File: config.mk
export PLATFORM = asap7
export DESIGN_NAME = wb_trace_buffer_flat
export DESIGN_NICKNAME = d
export VERILOG_FILES = /design/src/rtl/wb_trace_buffer_if.sv /design/src/rtl/wb_trace_buffer.sv /design/src/flat_wrapper.sv
export SDC_FILE = /design/constraint.sdc
export NUM_CORES = 1
export LEC_CHECK = 0
export BUFFER_PORTS_ARGS = -buffer_cell BUFx4_ASAP7_75t_R
export CORE_MARGIN = 1
export CORE_UTILIZATION = 50
export CORNER = WC
export CTS_BUF_LIST = BUFx8_ASAP7_75t_R
export CTS_CLUSTER_DIAMETER = 5
export DETAILED_ROUTE_END_ITERATION = 8
export GPL_ROUTABILITY_DRIVEN = 0
export GPL_TIMING_DRIVEN = 0
export HOLD_SLACK_MARGIN = 15.0
export PLACE_DENSITY = 0.68
export SYNTH_ARGS = -nofsm -noshare
export SYNTH_HDL_FRONTEND = slang
export SYNTH_SLANG_ARGS = --single-unit
export TNS_END_PERCENT = 100
File: constraint.sdc
# times in ps, capacitances in fF
create_clock -name Clk -period 990 [get_ports Clk]
set_input_delay 99 -clock Clk [delete_from_list [all_inputs] [get_ports Clk]]
set_output_delay 99 -clock Clk [all_outputs]
set_load 0.5 [all_outputs]
File: src/rtl/wb_trace_buffer_if.sv
// Bundle between the MEM/WB stage and the write-back trace buffer: event inputs,
// display outputs and the FSM debug tap.
interface wb_trace_buffer_if #(
  parameter int DEPTH = 8
);
  localparam int CW = $clog2(DEPTH) + 1;

  logic          RegWrite;
  logic [4:0]    RegDest;
  logic [31:0]   WriteData;
  logic [31:0]   PC;
  logic          Freeze;
  logic          Clear;
  logic [12:0]   NumberA;
  logic [12:0]   NumberB;
  logic [4:0]    DispReg;
  logic          Valid;
  logic [CW-1:0] Count;
  logic          Overflow;
  logic          DbgState;

  // Handshake: an event is accepted on any rising edge with RegWrite=1 and no
  // backpressure; the display side is valid-only (Valid marks a shown entry).
  modport master (
    output RegWrite, RegDest, WriteData, PC, Freeze, Clear,
    input  NumberA, NumberB, DispReg, Valid, Count, Overflow, DbgState
  );

  modport slave (
    input  RegWrite, RegDest, WriteData, PC, Freeze, Clear,
    output NumberA, NumberB, DispReg, Valid, Count, Overflow, DbgState
  );
endinterface

File: src/rtl/wb_trace_buffer.sv
// Write-back trace buffer: queues register-file writes and shows each one for
// HOLD_CYCLES cycles. Optional macro WB_TRACE_ZERO_FILTER_EN drops $zero writes.
module wb_trace_buffer #(
  parameter int DEPTH       = 8,
  parameter int HOLD_CYCLES = 4
) (
  input logic           Clk,
  input logic           Rst,
  wb_trace_buffer_if.slave bus
);
  localparam int PW = $clog2(DEPTH);
  localparam int CW = PW + 1;
  localparam int HW = $clog2(HOLD_CYCLES + 1);

  typedef enum logic {IDLE = 1'b0, SHOW = 1'b1} state_t;

  state_t          state, nextState;
  logic [30:0]     mem [DEPTH];
  logic [PW-1:0]   wrPtr, rdPtr;
  logic [CW-1:0]   count;
  logic [HW-1:0]   hold;
  logic [30:0]     dispEntry;
  logic            overflow;
  logic            pushReq, full, pop, decHold, doPush, ovfSet;
  logic [30:0]     newEntry;
  logic            unusedBits;

`ifdef WB_TRACE_ZERO_FILTER_EN
  assign pushReq = bus.RegWrite && (bus.RegDest != 5'd0);
`else
  assign pushReq = bus.RegWrite;
`endif

  assign newEntry   = {bus.RegDest, bus.PC[12:0], bus.WriteData[12:0]};
  assign full       = (count == CW'(DEPTH));
  // A pop on the same edge frees the slot, so a full FIFO can still accept.
  assign doPush     = pushReq && !bus.Clear && (!full || pop);
  assign ovfSet     = pushReq && !bus.Clear && full && !pop;
  assign unusedBits = ^{bus.WriteData[31:13], bus.PC[31:13]};

  always_comb begin
    nextState = state;
    pop       = 1'b0;
    decHold   = 1'b0;
    case (state)
      IDLE: begin
        if (count != '0) begin
          pop       = 1'b1;
          nextState = SHOW;
        end
      end
      SHOW: begin
        if (!bus.Freeze) begin
          if (hold != '0)        decHold   = 1'b1;
          else if (count != '0) pop       = 1'b1;
          else                  nextState = IDLE;
        end
      end
      default: nextState = IDLE;
    endcase
  end

  always_ff @(posedge Clk or negedge Rst) begin
    if (!Rst) begin
      state     <= IDLE;
      wrPtr     <= '0;
      rdPtr     <= '0;
      count     <= '0;
      hold      <= '0;
      dispEntry <= '0;
      overflow  <= 1'b0;
    end else if (bus.Clear) begin
      state     <= IDLE;
      wrPtr     <= '0;
      rdPtr     <= '0;
      count     <= '0;
      hold      <= '0;
      dispEntry <= '0;
      overflow  <= 1'b0;
    end else begin
      state <= nextState;
      if (doPush) wrPtr <= wrPtr + PW'(1);
      if (pop) begin
        rdPtr     <= rdPtr + PW'(1);
        dispEntry <= mem[rdPtr];
        hold      <= HW'(HOLD_CYCLES - 1);
      end else if (decHold) begin
        hold <= hold - HW'(1);
      end
      count <= count + CW'(doPush) - CW'(pop);
      if (ovfSet) overflow <= 1'b1;
    end
  end

  // Storage carries no reset; occupancy alone defines which slots are live.
  always_ff @(posedge Clk) begin
    if (doPush) mem[wrPtr] <= newEntry;
  end

  assign bus.NumberA  = dispEntry[12:0];
  assign bus.NumberB  = dispEntry[25:13];
  assign bus.DispReg  = dispEntry[30:26];
  assign bus.Valid    = (state == SHOW);
  assign bus.Count    = count;
  assign bus.Overflow = overflow;
  assign bus.DbgState = state;
endmodule
File: src/flat_wrapper.sv
// flat-port wrapper written by rule: the top's interface ports become plain ports
module wb_trace_buffer_flat 
#(
  parameter int DEPTH       = 8,
  parameter int HOLD_CYCLES = 4
)
  (Clk, Rst, bus_RegWrite, bus_RegDest, bus_WriteData, bus_PC, bus_Freeze, bus_Clear, bus_NumberA, bus_NumberB, bus_DispReg, bus_Valid, bus_Count, bus_Overflow, bus_DbgState);
  wb_trace_buffer_if #(.DEPTH(DEPTH)) bus_i ();
  input logic Clk;
  input logic Rst;
  input wire logic [$bits(bus_i.RegWrite)-1:0] bus_RegWrite;
  input wire logic [$bits(bus_i.RegDest)-1:0] bus_RegDest;
  input wire logic [$bits(bus_i.WriteData)-1:0] bus_WriteData;
  input wire logic [$bits(bus_i.PC)-1:0] bus_PC;
  input wire logic [$bits(bus_i.Freeze)-1:0] bus_Freeze;
  input wire logic [$bits(bus_i.Clear)-1:0] bus_Clear;
  output wire logic [$bits(bus_i.NumberA)-1:0] bus_NumberA;
  output wire logic [$bits(bus_i.NumberB)-1:0] bus_NumberB;
  output wire logic [$bits(bus_i.DispReg)-1:0] bus_DispReg;
  output wire logic [$bits(bus_i.Valid)-1:0] bus_Valid;
  output wire logic [$bits(bus_i.Count)-1:0] bus_Count;
  output wire logic [$bits(bus_i.Overflow)-1:0] bus_Overflow;
  output wire logic [$bits(bus_i.DbgState)-1:0] bus_DbgState;
  assign bus_i.RegWrite = bus_RegWrite;
  assign bus_i.RegDest = bus_RegDest;
  assign bus_i.WriteData = bus_WriteData;
  assign bus_i.PC = bus_PC;
  assign bus_i.Freeze = bus_Freeze;
  assign bus_i.Clear = bus_Clear;
  assign bus_NumberA = bus_i.NumberA;
  assign bus_NumberB = bus_i.NumberB;
  assign bus_DispReg = bus_i.DispReg;
  assign bus_Valid = bus_i.Valid;
  assign bus_Count = bus_i.Count;
  assign bus_Overflow = bus_i.Overflow;
  assign bus_DbgState = bus_i.DbgState;
  wb_trace_buffer #(.DEPTH(DEPTH), .HOLD_CYCLES(HOLD_CYCLES)) u_core (.Clk(Clk), .Rst(Rst), .bus(bus_i));
endmodule
== Word level (Yosys, flattened, before mapping) ==
Memories as Yosys holds them, arrays and structs flattened.
Cells that the tools add are included.

* Muxes and demuxes: 25
* Add/sub/neg operators: 5
* Reductions and logical operators: 14
* Bitwise logic cells: 1
* Eq/ne operators: 1

{| class="wikitable"
|+ Operators by type and width
! kind !! count
|-
| 2-to-1 mux 31 bit || 2
|-
| 2-to-1 mux 3 bit || 7
|-
| 2-to-1 mux 1 bit || 13
|-
| adder 3 x 1 -> 3 bit, second input constant || 2
|-
| nonzero test 2 bit || 3
|-
| nonzero test 3 bit || 2
|-
| adder 4 x 1 -> 4 bit || 1
|-
| equality test 4 bit, second input constant || 1
|-
| logical AND 1 bit || 4
|-
| 2-to-1 mux 4 bit || 1
|-
| one-hot mux 1 bit (2 select lines) || 2
|-
| nonzero test 4 bit || 1
|-
| subtractor 4 x 1 -> 4 bit || 1
|-
| zero test 1 bit || 3
|-
| subtractor 3 x 1 -> 3 bit, second input constant || 1
|-
| logical OR 1 bit || 1
|-
| NOT 1 bit || 1
|}

* Register bits after elaboration: 46
* Logic and storage cells: 54
* RAM bits: 248
* Memories kept: 1

{| class="wikitable"
|+ Memory list
! memory !! words !! bits a word !! rd ports !! clocked after memory_dff !! write ports !! RTL line !! text
|-
| u_core.mem || 8 || 31 || 1 || 0 || 1 || wb_trace_buffer.sv:18 || <nowiki>logic [30:0] mem [DEPTH];</nowiki>
|}

== Longest topological paths before layout ==
Gate-level depths: netlist (run 1).

* Depth after elaboration: 10
* Mapped depth: 10
* Depth with buffers taken out: 9

== Worst setup path after synthesis (run 1) ==
OpenSTA, ideal clock, no wires.

* Path type: reg-to-reg
* From: reg u_core.hold[1]
* To: reg u_core.count[2] (netlist: u_core.bus.Count[2])
* Data required time: 956.1 ps
* Period minus slack after synthesis: 564.4 ps
* Cell stages (with the launch flop): 11
* Library setup time: 33.9 ps
* Arrival time: 530.5 ps
* Path slack: 425.6 ps
* Path buffers: 1
* Path through: DFFASRHQNx1 -> NAND2x1 -> OA31x2 -> BUFx2 -> OR3x1 -> OA21x2 -> NOR2x1 -> FAx1 -> XNOR2x2 -> XNOR2x2 -> AND2x2

* Word-level cells in the longest chain between the ends: 9

{| class="wikitable"
|+ RTL lines
! what !! RTL line !! text
|-
| from (decl) || wb_trace_buffer.sv:21 || <nowiki>logic [HW-1:0] hold;</nowiki>
|-
| from (signal assigned) || wb_trace_buffer.sv:86 || <nowiki>hold <= HW'(HOLD_CYCLES - 1);</nowiki>
|-
| from (signal assigned) || wb_trace_buffer.sv:88 || <nowiki>hold <= hold - HW'(1);</nowiki>
|-
| nonzero test 3 bit * || wb_trace_buffer.sv:54 || <nowiki>if (hold != '0) decHold = 1'b1;</nowiki>
|-
| 2-to-1 mux 1 bit * || wb_trace_buffer.sv:54 ||
|-
| 2-to-1 mux 1 bit * || wb_trace_buffer.sv:53 || <nowiki>if (!bus.Freeze) begin</nowiki>
|-
| one-hot mux 1 bit (2 select lines) * || wb_trace_buffer.sv:45 || <nowiki>case (state)</nowiki>
|-
| logical OR 1 bit || wb_trace_buffer.sv:37 || <nowiki>assign doPush = pushReq && !bus.Clear && (!full || pop);</nowiki>
|-
| logical AND 1 bit || wb_trace_buffer.sv:37 ||
|-
| adder 4 x 1 -> 4 bit || wb_trace_buffer.sv:90 || <nowiki>count <= count + CW'(doPush) - CW'(pop);</nowiki>
|-
| subtractor 4 x 1 -> 4 bit * || wb_trace_buffer.sv:90 ||
|-
| 2-to-1 mux 4 bit * || wb_trace_buffer.sv:72 || <nowiki>end else if (bus.Clear) begin</nowiki>
|-
| to (signal assigned) || wb_trace_buffer.sv:90 ||
|-
| to (decl) || wb_trace_buffer.sv:20 || <nowiki>logic [CW-1:0] count;</nowiki>
|}

Every way passes the cells marked *; elsewhere a longest branch is shown, timed or not.
A chain may end at the register's enable or synchronous reset.

== Worst setup path after layout (run 1) ==
Ends and elaborated chain as after synthesis.

==> impl_metrics.tcl, run 1 <==
set metrics [dict create \
    status "finished clean" \
    core_um2 392.7 \
    avgSynthCellArea_um2 0.1303 \
    holdWs_ps 19.75 \
    timing.setup.tns_ps 0 \
    drc 0 \
    fin_crit_ps 596.9 \
    numCtsBuffers 44 \
    initial_core_util_pct 50.74 \
    critPathLaunch "u_core.hold[1]" \
    yosysUniqueCellTypes 30 \
    hold_violations 0 \
    synthSimpleGateAreaFrac_pct 21.28 \
    layout.nets 1769 \
    synth_common_cells "350 x NAND2x1, 248 x DFFHQNx1, 224 x OA21x2" \
    vdd_ir_drop_max_mv 1.475 \
    die_h_um 21.96 \
    utilization_pct 56.90 \
    die-area_um2 482.4 \
    drv_slew 0 \
    synth_xor_area_share_pct 0.4828 \
    drtAntennaViolNets 0 \
    ys.flop_type "DFFHQNx1" \
    synth_comb_area_leader "compound AO/OA/AOI/OAI gates" \
    crit_type "reg2reg" \
    synth_fa_ha_area_share_pct 0.1024 \
    maxCapViolCount 0 \
    slew_headroom_pct 25.17 \
    hold_class "in2async" \
    dp.final_hpwl_mm 3.192 \
    die_w_um 21.96 \
    synthTopCellsByArea "DFFHQNx1 36%, NAND2x1 15%, OA21x2 11%, DFFASRHQNx1 8.7%, OA211x2 7.3%" \
    crit_chain "NAND2x1 > OA31x2 > BUFx2 > OR3x1 > OA21x2 > NOR2x1 > FAx1 > XNOR2x2 > XNOR2x2 > AND2x2" \
    cp.arrival_ps 687 \
    grt_start_max_net_pins 47 \
    synthesis.instances 1530 \
    dr.pass1.iters 4 \
    n_antenna_cell 0 \
    clk_path_buf_depth 3 \
    cts.clk_slew.worst_paths_ps 24 \
    synthArstFlopShare_pct 15.65 \
    postCtsSetupBuffers 0 \
    grt_pass1_vias 12670 \
    detail_route.wl_per_cell_um 2.612 \
    synth_compound_area_share_pct 23.26 \
    drive_gt1_share_pct 39.17 \
    end_kind "flop" \
    m2_length_mm 1.866 \
    synth-seq-cells 294 \
    worstPathRequired_ps 1080 \
    grt_use_total_pct 12.22 \
    synth_seq_area_share_pct 45.04 \
    grt_pass1_wl_mm 7.244 \
    regToRegSetupSlack_ps 393 \
    worstMarginPinSlew_ps 239.4 \
    hold_buffers 0 \
    io_buffers 73 \
    wl_m4_um 553 \
    grt_overflow 0 \
    cp-start-kind "flop" \
    crit_fanout 10 \
    h-tree-depth 2 \
    n_fill_cell 2147 \
    powerDensity_nw_per_um2 4519 \
    cts_root_buffer "BUFx8" \
    vias 14280 \
    rsz0062_at_grt "no" \
    synth_area_um2 199.3 \
    clk_latency_ps 122 \
    synth_most_common_cell "NAND2x1" \
    yosys_warnings 1 \
    cts_sinks 294 \
    max_freq_ghz 1.675 \
    ioPinCount 112 \
    rows 73 \
    finalSetupViolCount 0 \
    drt-initial-drc-count 283 \
    worst_path_max_delay_cell "DFFASRHQNx1" \
    skew_ps 8.551 \
    vias_per_cell 7.627 \
    synth_top_area_cell "DFFHQNx1" \
    wl_m3_mm 2.362 \
    crit_top_cell "XNOR2x2" \
    cts_resized 0 \
    critPathMaxStageDelay_ps 117 \
    cts_tree "done" \
    leakage_uw 2.627 \
    min_period_over_period_pct 60.29 \
    drt_wl_total_mm 4.890 \
    reg2reg_from "u_core.hold[1]" \
    synth_top_area_share_pct 36.29 \
    area.growth.synth_to_final_pct 12.12 \
]
-- path summary, 6_finish.rpt --
check	end	depth (start not counted)
worst max-delay path	u_core.bus.Count[2]	10
worst min-delay path	u_core.wrPtr[2]	1
worst max register to register	u_core.bus.Count[2]	10
worst min register to register	u_core.mem[5][1]	2
max in group asynchronous	u_core.dispEntry[19]	1
min in group Clk	u_core.mem[1][24]	2
-- worst max-delay path: cells and delay by family (launching register included) --
| family | cells | cell delay [ps] |
|---|---|---|
| simple gates | 4 | 135 |
| buf+inv | 1 | 59 |
| xor+xnor | 2 | 110 |
| fa+ha+maj | 1 | 39 |
| flops | 1 | 117 |
| compound gates | 2 | 105 |
-- where the power goes --
part / total [uW] / switching [uW] / internal [uW]
sequential: 388 / 35.9 / 351
clock: 245 / 109 / 135
combinational: 377 / 172 / 204
total: 1010 / 317 / 690
-- registers in the layout, summed over array words and instances (netlist names) --
signal	flops
u_core.bus.DbgState	1
u_core.rdPtr	3
u_core.bus.Count	4
u_core.wrPtr	3
u_core.mem	248
u_core.bus.Overflow	1
u_core.dispEntry	31
u_core.hold	3
-- per-stage QoR --
stage	total power [uW]	cells	worst slack, ps	instance area (um2)
6_report	1010	1872	393.1	223.5
3_3_place_gp	766.2	1794	399.3	213.0
3_5_place_dp	768.4	1794	399.1	213.0
4_1_cts	1009	1872	393.1	223.5
5_1_grt	1041	1872	372.3	223.5
2_1_floorplan	689.9	1575	425.6	201.3
-- routing by layer --
layer	part of all wire, %	GRT usage (%)	up-vias
M7	0	0	-
M6	0.020	0	0
M4	11	3.326	104
M2	38	28.90	7944
M1	-	-	5315
M3	48	24.85	913
M5	2.2	2.393	2
-- layout by cell type (no fill, tap or decap), drive strengths merged --
master,instances
AND5,1
TIEHI,46
OA21,224
AO21,44
NOR2,34
FA,1
NAND2,350
BUF,266
INV,201
AO31,1
XNOR2,6
DFFASRHQN,46
AND2,7
CKINVDC,1
OA211,125
OR4,5
AOI211,2
AO32,31
OA31,1
DFFHQN,248
AOI21,2
AND4,3
OR3,67
AND3,8
OR5,6
-- final cells by class --
cell class | instances | area, um2 | area share, %
buffer | 145 | 12.01 | 5.376
clock buffer | 48 | 8.398 | 3.758
clock inverter | 30 | 2.085 | 0.9331
inverter | 172 | 7.538 | 3.373
multi-input combinational | 918 | 89.94 | 40.25
sequential | 294 | 89.75 | 40.17
tap | 146 | 4.257 | 1.905
tie | 46 | 2.012 | 0.9004
timing repair buffer | 73 | 7.450 | 3.334
-- cell families (layout without fill, tap and decap cells) --
logic type,Yosys count,in the layout
AO/OA/AOI/OAI,430,430
XOR/XNOR,6,6
adder cells (fa/ha/maj),1,1
buffers and inverters,317,468
flip-flops,294,294
other,1,46
AND/OR/NAND/NOR,481,481
Note: power is estimated with default switching activity, not from simulation.
==> run 2: changes to the inputs <==
- clock period: 990 -> 610 ps (I/O delays scaled with it)
==> run 2 against run 1 <==
Net effect: non-clock buffer count is 38 higher; sequential share of layout area is 0.51 points lower; die area stayed put; fmax is 5.9% higher; first-iteration DRC count is 5.3% lower; flip-flop and latch count stayed put; sequential power is 62% higher; register-to-register slack worse by 350 ps; via count is 0.52% higher; critical path type unchanged; critical endpoint unchanged.
==> impl_metrics.tcl, run 2 (synthesis gave the netlist of run 1 again) <==
set metrics [dict create \
    vias_per_cell 7.514 \
    cp.arrival_ps 653 \
    grt_use_total_pct 12.34 \
    die_h_um 21.96 \
    drc 0 \
    die_w_um 21.96 \
    numCtsBuffers 44 \
    core_um2 392.7 \
    drt_wl_total_mm 4.933 \
    detail_route.wl_per_cell_um 2.583 \
    initial_core_util_pct 50.74 \
    drv_slew 0 \
    largest_reg_flops 248 \
    h-tree-depth 2 \
    clk_path_buf_depth 3 \
    drtAntennaViolNets 0 \
    powerDensity_nw_per_um2 7245 \
    cp-start-kind "flop" \
    max_freq_ghz 1.774 \
    drt-initial-drc-count 268 \
    fin_crit_ps 563.7 \
    status "finished clean" \
    cts.clk_slew.worst_paths_ps 22 \
    area.growth.synth_to_final_pct 13.56 \
    die-area_um2 482.4 \
    vias 14350 \
    rows 73 \
    ff_latch_area_um2 89.75 \
    skew_ps 8.555 \
    cts_root_buffer "BUFx8" \
    maxCapViolCount 0 \
    utilization_pct 57.63 \
    end_kind "flop" \
    leakage_uw 2.665 \
    crit_type "reg2reg" \
    finalSetupViolCount 0 \
    ioPinCount 112 \
    io_buffers 73 \
    timing.setup.tns_ps 0 \
    grt_pass1_vias 12850 \
    rsz0062_at_grt "no" \
    crit_fanout 18 \
    cts_sinks 294 \
    slew_headroom_pct 26.04 \
    drive_gt1_share_pct 40.48 \
    clk_latency_ps 122 \
    grt_overflow 0 \
    min_period_over_period_pct 92.40 \
    final_cell_mix "350 x NAND2x1, 248 x DFFHQNx1, 224 x OA21x2" \
    grt_pass1_wl_mm 7.323 \
    n_fill_cell 2144 \
    worstPathRequired_ps 699 \
    layout_commonest_cell "NAND2x1" \
    hold_violations 0 \
    multiInputGateArea_um2 89.94 \
    hold_class "in2reg" \
    dr.pass1.iters 4 \
    cts_tree "done" \
    n_antenna_cell 0 \
    vdd_ir_drop_max_mv 2.400 \
    grt_start_max_net_pins 46 \
    dp.final_hpwl_mm 3.192 \
    layout.nets 1807 \
    worstMarginPinSlew_ps 236.7 \
    max_flop_register "u_core.mem" \
]
## run 2: cell types whose count changed in the layout (fill, tap and decap cells not counted), sizes merged
cell | before | now
BUF | 266 | 304
## run 2: routing by layer
layer / routed length (um) / vias up / GRT usage [%] / share of wire (%)
M7: 0 / - / 0 / 0
M6: 1 / 0 / 0 / 0.020
M5: 106 / 2 / 2.427 / 2.1
M4: 549 / 106 / 3.350 / 11
M3: 2402 / 889 / 25.25 / 49
M2: 1873 / 7964 / 29.00 / 38
M1: - / 5391 / - / -
## run 2: path summary, 6_finish.rpt
kind                             startpoint                    to  slack, ps  depth (start not counted)
setup / recovery             u_core.hold[2]   u_core.bus.Count[2]         46                          9
setup reg to reg             u_core.hold[2]   u_core.bus.Count[2]         46                          9
max in group asynchronous               Rst  u_core.dispEntry[24]        511                          5
min in group asynchronous               Rst  u_core.dispEntry[19]         38                          5
hold reg to reg            u_core.mem[5][1]      u_core.mem[5][1]         97                          2
hold / removal               bus_RegDest[1]     u_core.mem[5][27]         24                          3
## run 2: metrics by stage
| stage | worst slack (ps) | power [uW] | cells | hold slack, ps | instance area, um2 |
|---|---|---|---|---|---|
| floorplan | 45.59 | 1118 | 1575 | 32.75 | 201.3 |
| global placement | 19.25 | 1242 | 1794 | 97.16 | 213.0 |
| detailed placement | 19.13 | 1246 | 1794 | 96.96 | 213.0 |
| CTS | 13.10 | 1639 | 1910 | 18.62 | 226.3 |
| global route | 25.29 | 1691 | 1910 | 16.08 | 226.3 |
| finish | 46.34 | 1640 | 1910 | 23.94 | 226.3 |
## run 2: what timing repair did
item / CTS / global route
endpoints found under the setup margin: 0 / 1
hold endpoints to repair: 297 / 0
setup buffers: 0 / 1
hold buffers: 38 / 0
## run 2: final cells by class
cell class | instances | share of cell area, %
buffer | 144 | 5.276
clock buffer | 48 | 3.711
clock inverter | 30 | 0.9212
inverter | 172 | 3.331
multi-input combinational | 918 | 39.74
sequential | 294 | 39.66
tap | 146 | 1.881
tie | 46 | 0.8890
timing repair buffer | 112 | 4.593
## run 2: critical path, stage by stage, from the launching register on
cell and delay (ps):
DFFASRHQNx1 112, NAND2x1 42, OA31x2 85, OR3x1 56, OA21x2 39, NOR2x1 19, FAx1 39, XNOR2x2 67
XNOR2x2 43, AND2x2 28
## run 2: power breakdown
part	total (uW)	switching [uW]	internal (uW)
Combinational	615	280	334
Clock	397	177	220
Sequential	628	57.7	569
==> run 3: changes to the inputs <==
- CELL_PAD_IN_SITES_DETAIL_PLACEMENT: unset -> 1
- CELL_PAD_IN_SITES_GLOBAL_PLACEMENT: unset -> 1
- PLACE_DENSITY: 0.68 -> 0.82
==> run 3 against run 2 <==
Net effect: register-to-register slack lost 11 ps; routed wire length grew 4.9%; fmax shrank 1.9%; clock-buffer cell count grew 7; hold slack lost 0.48 ps; combinational power is essentially flat; critical endpoint unchanged; largest power group unchanged.
==> impl_metrics.tcl, run 3 (synthesis gave the netlist of run 1 again) <==
set metrics [dict create \
    crit_chain "INVx1 > OA31x2 > OR3x1 > OA21x2 > NOR2x1 > FAx1 > XNOR2x2 > XNOR2x2 > AND2x2" \
    end_kind "flop" \
    cp.arrival_ps 663 \
    fin_crit_ps 574.6 \
    drc 0 \
    cts_sinks 294 \
    maxCapViolCount 0 \
    hold-path-cell-count 3 \
    max_flop_register "u_core.mem" \
    cp-start-kind "flop" \
    clk_path_buf_depth 3 \
    worst_path_max_delay_cell "DFFASRHQNx1" \
    p_int_uw 1151 \
    die-area_um2 482.4 \
    dpl_cell_area_um2 213.0 \
    numCtsBuffers 44 \
    grt_pass1_vias 13550 \
    reg2reg_depth 9 \
    rsz0062_at_grt "no" \
    ioPinCount 112 \
    vias 14510 \
    drive_gt1_share_pct 40.84 \
    crit_fanout 18 \
    drtAntennaViolNets 0 \
    grt_pass1_wl_mm 7.694 \
    pre_cts_ws_ps 9.874 \
    clkPwrFrac_pct 25.6 \
    worstMarginPinSlew_ps 239.9 \
    cts_tree "done" \
    initial_core_util_pct 50.74 \
    skew_ps 9.139 \
    worst_slack_ps 35.36 \
    finalSetupViolCount 0 \
    grt_overflow 0 \
    hold_class "in2reg" \
    p_sw_uw 523.5 \
    dr.max_layer_used "M6" \
    grt_start_max_net_pins 42 \
    vdd_ir_drop_max_mv 2.399 \
    crit_type "reg2reg" \
    hold_violations 0 \
    detail_route.wl_per_cell_um 2.705 \
    largest_reg_flops 248 \
    max_freq_ghz 1.740 \
    slew_headroom_pct 25.02 \
    holdWs_ps 23.47 \
    drt_wl_total_mm 5.177 \
    final_cell_mix "350 x NAND2x1, 248 x DFFHQNx1, 224 x OA21x2" \
    crit_top_cell "XNOR2x2" \
    grt_use_total_pct 12.92 \
    seqPwrFrac_pct 37.6 \
    powerDensity_nw_per_um2 7383 \
    layout.nets 1807 \
    finalInstanceArea_um2 227.2 \
    clk_latency_ps 122 \
    path_depth 9 \
    drt-initial-drc-count 275 \
    min_period_over_period_pct 94.20 \
    leakage_uw 2.686 \
    swShare_pct 31.21 \
    timing.setup.tns_ps 0 \
    postCtsSetupBuffers 0 \
    critPathMaxStageDelay_ps 108 \
    m2_length_mm 1.982 \
    cts_root_buffer "BUFx8" \
    dr.pass1.iters 5 \
    core_um2 392.7 \
    cts.clk_slew.worst_paths_ps 24 \
    worstPathRequired_ps 698 \
    io_buffers 73 \
    vias_per_cell 7.581 \
    wl_m4_um 473 \
    layout_commonest_cell "NAND2x1" \
    combPwrFrac_pct 36.8 \
    die_h_um 21.96 \
    die_w_um 21.96 \
    crit_buf_inv 1 \
    drv_slew 0 \
    h-tree-depth 2 \
    area.growth.synth_to_final_pct 13.99 \
    dp.final_hpwl_mm 3.430 \
    status "finished clean" \
    wl_m3_mm 2.593 \
    rows 73 \
    cp_top_family "compound AO/OA/AOI/OAI gates" \
    n_antenna_cell 0 \
]
==> run 3: metal layers <==
metal / GRT usage, % / vias to the layer above
M1: - / 5395
M2: 30.01 / 8156
M3: 27.48 / 827
M4: 2.762 / 130
M5: 2.309 / 2
M6: 0 / 0
M7: 0 / -
==> run 3: timing repair <==
action	4_1_cts	5_1_grt
hold buffers	38	1
setup endpoints to repair	0	1
endpoints found under the hold margin	297	1
==> run 3: final timing paths <==
check	startpoint	end	slack (ps)
min	bus_PC[6]	u_core.mem[5][19]	23
max in group asynchronous	Rst	u_core.dispEntry[12]	513
min reg2reg	u_core.mem[3][28]	u_core.mem[3][28]	98
max reg2reg	u_core.bus.DbgState	u_core.bus.Count[2]	35
min in group asynchronous	Rst	u_core.dispEntry[23]	47
max	u_core.bus.DbgState	u_core.bus.Count[2]	35
==> run 3: layout make-up <==
type,count,area [um2]
buffer,144,11.94
clock buffer,55,9.623
clock inverter,27,1.706
fill,2831,165.6
inverter,172,7.538
multi-input combinational,918,89.94
sequential,294,89.75
tap,146,4.257
tie,46,2.012
timing repair buffer,112,10.40
==> run 3: power by group through the flow <==
| stage | combinational (uW) | clock, uW | sequential, uW |
|---|---|---|---|
| 6_report | 618 | 429 | 630 |
| 5_1_grt | 642 | 449 | 635 |
| 4_1_cts | 615 | 430 | 630 |
| 3_5_place_dp | 608 | 0 | 643 |
| 3_3_place_gp | 601 | 0 | 641 |
| 2_1_floorplan | 482 | 0 | 636 |
==> run 3: worst register-to-register path: cells and delay by family (launching register included) <==
kind                     cells  stage delay [ps]
AO/OA/AOI/OAI                2              131
XOR/XNOR                     2              110
adder cells (fa/ha/maj)      1               41
buffers and inverters        1               42
flip-flops                   1              108
AND/OR/NAND/NOR              3              111
==> run 3: stage by stage <==
step | power, uW | cells | utilization [%]
3_5_place_dp | 1250 | 1794 | 54.23
3_3_place_gp | 1241 | 1794 | 54.23
4_1_cts | 1675 | 1914 | 57.84
5_1_grt | 1727 | 1914 | 57.84
6_report | 1677 | 1914 | 57.84
2_1_floorplan | 1118 | 1575 | -
